`config.mk`:
```
export PLATFORM = asap7
export DESIGN_NAME = stream_rr_arbiter
export DESIGN_NICKNAME = d
export VERILOG_FILES = /design/src/rtl/stream_rr_arbiter.sv
export SDC_FILE = /design/constraint.sdc
export NUM_CORES = 1
export LEC_CHECK = 0
export ABC_AREA = 1
export ABC_CLOCK_PERIOD_IN_PS = 315
export BUFFER_PORTS_ARGS = -buffer_cell BUFx2_ASAP7_75t_R
export CAP_MARGIN = 20
export CELL_PAD_IN_SITES_DETAIL_PLACEMENT = 1
export CELL_PAD_IN_SITES_GLOBAL_PLACEMENT = 2
export CORE_ASPECT_RATIO = 1.4
export CORE_MARGIN = 3
export CORE_UTILIZATION = 28
export CORNER = TC
export CTS_CLUSTER_DIAMETER = 30
export DETAILED_ROUTE_END_ITERATION = 6
export PLACE_DENSITY = 0.91
export SLEW_MARGIN = 20
export SYNTH_ARGS = -nofsm -noshare
export SYNTH_HDL_FRONTEND = slang
export SYNTH_SLANG_ARGS = --single-unit
```
`constraint.sdc`:
```
# times in ps, capacitances in fF
create_clock -name clk_i -period 315 [get_ports clk_i]
set_input_delay 47.25 -clock clk_i [delete_from_list [all_inputs] [get_ports clk_i]]
set_output_delay 47.25 -clock clk_i [all_outputs]
set_load 1 [all_outputs]
```
`src/rtl/stream_rr_arbiter.sv`:
```
// Round-robin merge of NUM_PORTS valid/ready streams into one registered output stream.
// Define STREAM_ARB_TID_EN to add out_tid, the source port of each output beat.
module stream_rr_arbiter #(
   parameter int DATA_SIZE = 16,
   parameter int NUM_PORTS = 4,
   parameter int BURST_LEN = 4
) (
   input  logic                           clk_i,
   input  logic                           rst_i,
   input  logic [NUM_PORTS*DATA_SIZE-1:0] in_tdata,
   input  logic [NUM_PORTS-1:0]           in_tvalid,
   output logic [NUM_PORTS-1:0]           in_tready,
   output logic [DATA_SIZE-1:0]           out_tdata,
   output logic                           out_tvalid,
`ifdef STREAM_ARB_TID_EN
   output logic [$clog2(NUM_PORTS)-1:0]   out_tid,
`endif
   input  logic                           out_tready
);

   localparam int PW = $clog2(NUM_PORTS);
   localparam int CW = $clog2(BURST_LEN + 1);

   typedef enum logic {S_IDLE, S_GRANT} state_t;

   state_t               r_state;
   logic [PW-1:0]        r_g;
   logic [PW-1:0]        r_ptr;
   logic [CW-1:0]        r_cnt;
   logic [DATA_SIZE-1:0] r_out_tdata;
   logic                 r_out_tvalid;
`ifdef STREAM_ARB_TID_EN
   logic [PW-1:0]        r_out_tid;
`endif

   logic                 w_ready;
   logic                 w_accept;
   logic                 w_last_beat;
   logic                 w_any_valid;
   logic [PW-1:0]        w_next_g;
   logic [PW-1:0]        w_g_inc;
   logic [PW:0]          w_idx;
   logic [DATA_SIZE-1:0] w_sel_data;

   // A beat moves on any edge where valid && ready; ready never depends on the same port's valid,
   // and the output register only refills when it is empty or being drained this cycle.
   assign w_ready     = (r_state == S_GRANT) && (!r_out_tvalid || out_tready) && !rst_i;
   assign w_accept    = w_ready && in_tvalid[r_g];
   assign w_last_beat = (r_cnt == CW'(BURST_LEN - 1));
   assign w_any_valid = |in_tvalid;
   assign w_g_inc     = (r_g == PW'(NUM_PORTS - 1)) ? '0 : r_g + PW'(1);
   assign w_sel_data  = in_tdata[r_g*DATA_SIZE +: DATA_SIZE];

   // Walk the ports from the highest offset down so the nearest valid port after ptr wins.
   always_comb begin
      w_next_g = r_ptr;
      w_idx    = '0;
      for (int i = NUM_PORTS - 1; i >= 0; i--) begin
         w_idx = {1'b0, r_ptr} + (PW+1)'(i);
         if (w_idx >= (PW+1)'(NUM_PORTS)) begin
            w_idx = w_idx - (PW+1)'(NUM_PORTS);
         end
         if (in_tvalid[w_idx[PW-1:0]]) begin
            w_next_g = w_idx[PW-1:0];
         end
      end
   end

   always_comb begin
      in_tready = '0;
      if (w_ready) begin
         in_tready[r_g] = 1'b1;
      end
   end

   always_ff @(posedge clk_i) begin
      if (rst_i) begin
         r_state      <= S_IDLE;
         r_g          <= '0;
         r_ptr        <= '0;
         r_cnt        <= '0;
         r_out_tdata  <= '0;
         r_out_tvalid <= 1'b0;
`ifdef STREAM_ARB_TID_EN
         r_out_tid    <= '0;
`endif
      end else begin
         if (w_accept) begin
            r_out_tdata  <= w_sel_data;
            r_out_tvalid <= 1'b1;
`ifdef STREAM_ARB_TID_EN
            r_out_tid    <= r_g;
`endif
         end else if (out_tready) begin
            r_out_tvalid <= 1'b0;
         end

         case (r_state)
            S_IDLE: begin
               if (w_any_valid) begin
                  r_g     <= w_next_g;
                  r_cnt   <= '0;
                  r_state <= S_GRANT;
               end
            end
            S_GRANT: begin
               if (!in_tvalid[r_g]) begin
                  r_state <= S_IDLE;
                  r_ptr   <= w_g_inc;
               end else if (w_accept) begin
                  r_cnt <= r_cnt + CW'(1);
                  if (w_last_beat) begin
                     r_state <= S_IDLE;
                     r_ptr   <= w_g_inc;
                  end
               end
            end
            default: r_state <= S_IDLE;
         endcase
      end
   end

   assign out_tdata  = r_out_tdata;
   assign out_tvalid = r_out_tvalid;
`ifdef STREAM_ARB_TID_EN
   assign out_tid    = r_out_tid;
`endif

endmodule

```
; ---- Word level (Yosys, flattened, before mapping)
; Cells that the tools add are included.
[op_classes]
addsub = 9
multipliers = 0
div_mod_pow = 0
magnitude_cmp = 10
n_eq_ne = 7
shifts = 1
n_mux = 36
bitwise = 1
n_reduce_logical = 12
[op_table]
columns = operator, count
row1 = indexed part select 64 x 7 -> 16 bit, 1
row2 = 2-to-1 mux 2 bit, 12
row3 = "less-than comparator 2 x 3 -> 1 bit, second input constant", 5
row4 = 2-to-1 mux 1 bit, 12
row5 = binary-select mux 1 bit (select 2 bit), 5
row6 = ">= comparator 3 bit, second input constant", 3
row7 = 2-to-1 mux 3 bit, 3
row8 = "subtractor 2 x 1 -> 2 bit, second input constant", 4
row9 = "adder 2 x 2 -> 3 bit, second input constant", 2
row10 = "inequality test 2 bit, second input constant", 3
row11 = one-hot mux 3 bit (2 select lines), 1
row12 = AND reduction 3 bit, 2
row13 = logical AND 1 bit, 4
row14 = 2-to-1 mux 4 bit, 1
row15 = "inequality test 2 x 1 -> 1 bit, second input constant", 2
row16 = OR reduction 4 bit, 1
row17 = "adder 2 x 1 -> 3 bit, second input constant", 1
row18 = "adder 3 x 1 -> 3 bit, second input constant", 1
row19 = "== test 3 x 2 -> 1 bit, second input constant", 1
row20 = ">= comparator 2 x 3 -> 1 bit, second input constant", 1
row21 = "adder 2 x 1 -> 2 bit, second input constant", 1
row22 = demux 1 bit (select 2 bit), 1
row23 = "== test 2 bit, second input constant", 1
row24 = ">= comparator 2 x 1 -> 1 bit, second input constant", 1
row25 = other kinds (6), 7
[totals]
register_bits = 25
latch_bits = 0
mem_bits_rw = 0
mem_bits_ro = 0
input_bits = 71
out_inout_bits = 21
word_cells = 82
mem_count = 0

; ---- Longest topological paths before layout
[logic_depth]
ltp_word = 9
mapped_depth = 9
depth_no_buf = 8

; ---- Worst setup path before layout
; No wires, ideal clock.
[synth_path]
path_type = register to register
start = register r_g[1]
end = register r_cnt[2]
setup_ps = 18.2
arrival_ps = 242.9
required_ps = 296.8
slack_ps = 53.9
path_stages_with_launch = 8
n_path_buf = 1
synth_period_minus_slack_ps = 261.1
path_cell_list = DFFHQNx1 -> INVx1 -> NOR2x1 -> AO22x2 -> OAI21x1 -> BUFx6f -> AND3x1 -> OA21x2
[synth_via]
elab_chain_cells = 5
word_cells_on_any_way = 6
classes_between = 2 x eq/ne / 2 x mux / 2 x reduce/logical
[synth_rtl]
columns = item, line_no
row1 = "start, declared", 27  ; logic [PW-1:0] r_g;
row2 = "start signal, assigned", 101  ; r_g <= w_next_g;
row3 = binary-select mux 1 bit (select 2 bit) *, "48, 107"
row4 = 2-to-1 mux 1 bit (implied by the code) *, "48, 107"
row5 = logical AND 1 bit, 48  ; assign w_accept = w_ready && in_tvalid[r_g];
row6 = inequality test 2 x 1 -> 1 bit (no source line), -
row7 = AND reduction 3 bit (no source line) *, -
row8 = "end signal, assigned", 111  ; r_cnt <= r_cnt + CW'(1);
row9 = "end, declared", 29  ; logic [CW-1:0] r_cnt;
; Mark *: on every way between the ends. The rest lies on a longest branch, timed or not. The select of a mux whose other input is x is not followed.
; A chain may end at the register's enable or synchronous reset.

; ---- Worst setup path after layout
[layout_path]
start = register r_g[1]
end = output port in_tready[1]
[layout_via]
elab_chain_cells = 5
word_cells_on_any_way = 6
classes_between = 2 x order compare / 3 x mux / 1 x reduce/logical
[layout_rtl]
columns = item, line_no
row1 = less-than comparator 2 x 3 -> 1 bit (implied by the code) / >= comparator 2 x 1 -> 1 bit (equally long branches), 72  ; in_tready[r_g] = 1'b1;
row2 = logical AND 1 bit (implied by the code), 72
row3 = 2-to-1 mux 1 bit (implied by the code), 72
row4 = demux 1 bit (select 2 bit) *, 72
row5 = 2-to-1 mux 4 bit *, 71  ; if (w_ready) begin
row6 = "end, declared", 12  ; output logic [NUM_PORTS-1:0] in_tready,
; Mark *: on every way between the ends. The rest lies on a longest branch, timed or not.

==> impl_metrics.tcl <==
set metrics [dict create \
    outcome "finished, final reports clean" \
    clk-insertion-delay-late_ps 54 \
    grt_pass1_vias 2379 \
    firstDrtPassIters 2 \
    grt_overflow 0 \
    initial_core_util_pct 29.3 \
    synth-async-reset-ratio_pct 0 \
    p_int_uw 244 \
    cts_made_buffers 3 \
    ir_worst_vdd_uv 2890 \
    synth_top_cell_by_area "DFFHQNx1" \
    numClockSinks 25 \
    hpwl_um 762 \
    period_share_pct 93.8 \
    critPathMaxStageDelay_ps 75 \
    coreArea_um2 90.9 \
    worst_slew_pin_slew_ps 112 \
    wire_per_inst_um 2.21 \
    nFillCells 628 \
    hold_viol_final 0 \
    cts_setup_buffers 0 \
    root_buffer "BUFx4" \
    die_h_um 17.5 \
    crit_buf_inv 3 \
    die_x_um 14.2 \
    via_count 2335 \
    synth_area_um2 26.6 \
    drt_iter0_drc 40 \
    cts_hold_buf 0 \
    critPathLaunchType "flip-flop" \
    ys_ff_latch 25 \
    endpoint_kind "output port" \
    max_freq_mhz 3380 \
    synth_top_area_share_pct 27.4 \
    synth_nets 295 \
    synthToLayoutAreaGrowth_pct 34.5 \
    io-pin-count 92 \
    pre_cts_slack_ps 25.6 \
    wl_um 879 \
    cts_resized 0 \
    syn_inst 224 \
    rsz0062_at_grt "no" \
    avgSynthCellArea_um2 0.119 \
    finalCriticalPeriod_ps 296 \
    synth.yosys.warnings 1 \
    p_per_area_nw_per_um2 10600 \
    required_ps 268 \
    synthTopCellsByArea "DFFHQNx1, AO22x1, OA21x2, NOR2x1, AND2x2" \
    clkPwrFrac_pct 15.7 \
    slew_headroom_pct 65.0 \
    io_buffers 91 \
    synth_most_common_cell "AO22x1" \
    layout.nets 387 \
    rows 41 \
    netlist_top_cells_count "AO22x1, INVx1, DFFHQNx1" \
    p_leak_uw 0.0318 \
    n_antenna_cell 0 \
    setup_viol 0 \
    cp_cell_sequence "INVx1 > NOR2x1 > BUFx3 > AND2x2 > BUFx2" \
    register_area_um2 7.29 \
    critPathSlowestCell "DFFHQNx1" \
    track_usage_pct 4.14 \
    fin_util_pct 39.4 \
    gp_congestion 0.517 \
    cp.arrival_ps 248 \
    crit_fanout 17 \
    hp-class "in -> reg" \
    via_per_inst 5.88 \
    placedCellCount 393 \
    drv_slew 0 \
    antenna_left 0 \
    reg2reg_slack_ps 23 \
    comb_power_share_pct 50.2 \
    sw_frac_of_total_pct 35.4 \
    timing.final.ws_setup_ps 19.4 \
    skew_ps 2.89 \
    cts-htree-levels 1 \
    die_area_um2 250 \
    synth.distinct_cells 26 \
    maxCapViolCount 0 \
    cts_buffer_depth 2 \
    cpLargestDelayFamily "flip-flops" \
    drc_errors 0 \
    grt_max_degree 22 \
    multi_input_area_um2 16.8 \
    clk_pin_slew_worst_paths_ps 27 \
    seqPwrFrac_pct 34.1 \
    fin_setup_tns_ps 0 \
    ys.flop_type "DFFHQNx1" \
    drive_gt1_share_pct 50.2 \
    grt_pass1_wl_mm 1.27 \
    synth_seq_area_share_pct 27.4 \
    critPathKind "reg -> out" \
    cts_tree "built" \
    power_switching_uw 134 \
    fin_cells 397 \
]
-- through the flow --
stage,power (uW),hold slack [ps],cell area (um^2)
after floorplan,284,42.0,26.6
after global placement,325,69.6,35.3
after detailed placement,326,71.1,35.3
after CTS,383,8.34,35.8
after global routing,396,7.18,35.8
final,379,8.35,35.8
-- path summary, 6_finish.rpt --
kind,start,endpoint,depth (start not counted)
worst min register to register,r_state,r_g[0],2
worst min-delay path,rst_i,r_cnt[1],2
worst max-delay path,r_g[1],in_tready[1],5
worst max register to register,r_g[0],out_tdata[2],7
-- state kept, by name, summed over array words and instances (netlist names) --
name and cells:
out_tdata 16, r_cnt 3, r_g 2, r_ptr 2, out_tvalid 1, r_state 1
-- cell families (layout without fill, tap and decap cells) --
logic type,Yosys count,count (layout),share of synthesized area (%)
AOI/OAI and AO/OA,76,76,33.7
xor gates and xnor gates,3,3,1.81
buffers and inverters,43,134,9.54
DFF,25,25,27.4
and+or+nand+nor,77,77,27.6
-- area by class of cell --
type / instances / area share [%]
multi-input combinational: 156 / 46.9
timing repair buffer: 99 / 20.7
sequential: 25 / 20.4
tap: 82 / 6.69
inverter: 31 / 3.95
clock buffer: 4 / 1.43
-- placed cells by master, fill, tap and decap left out, types with 2 or more instances in the layout --
| cell type | synthesis | layout |
|---|---|---|
| AO22x1 | 32 | 32 |
| AO21x1 | 7 | 7 |
| AOI21x1 | 6 | 6 |
| NOR2x1 | 20 | 20 |
| AO22x2 | 2 | 2 |
| AND2x4 | 9 | 9 |
| INVx1 | 29 | 29 |
| AND2x2 | 18 | 18 |
| OAI21x1 | 9 | 9 |
| AND3x1 | 4 | 4 |
| BUFx4 | 0 | 3 |
| BUFx3 | 2 | 7 |
| XOR2x2 | 2 | 2 |
| NAND2x1 | 7 | 7 |
| BUFx2 | 7 | 91 |
| OR3x1 | 16 | 16 |
| OA21x2 | 18 | 18 |
| DFFHQNx1 | 25 | 25 |
-- power by group through the flow --
stage / Clock [uW] / Combinational [uW] / Sequential (uW)
after floorplan: 0 / 157 / 127
after global placement: 0 / 191 / 133
after detailed placement: 0 / 193 / 134
after CTS: 60.0 / 193 / 130
after global routing: 63.4 / 202 / 130
final: 59.3 / 190 / 129
-- routing by layer --
| layer | routed length, um | track usage [%] | part of all wire (%) |
|---|---|---|---|
| M7 | 0 | 0 | 0 |
| M6 | 0 | 0 | 0 |
| M4 | 100 | 1.85 | 11 |
| M3 | 355 | 7.45 | 40 |
| M2 | 272 | 7.06 | 31 |
| M5 | 150 | 4.22 | 17 |
No activity file was read; power rests on OpenSTA's default activity.
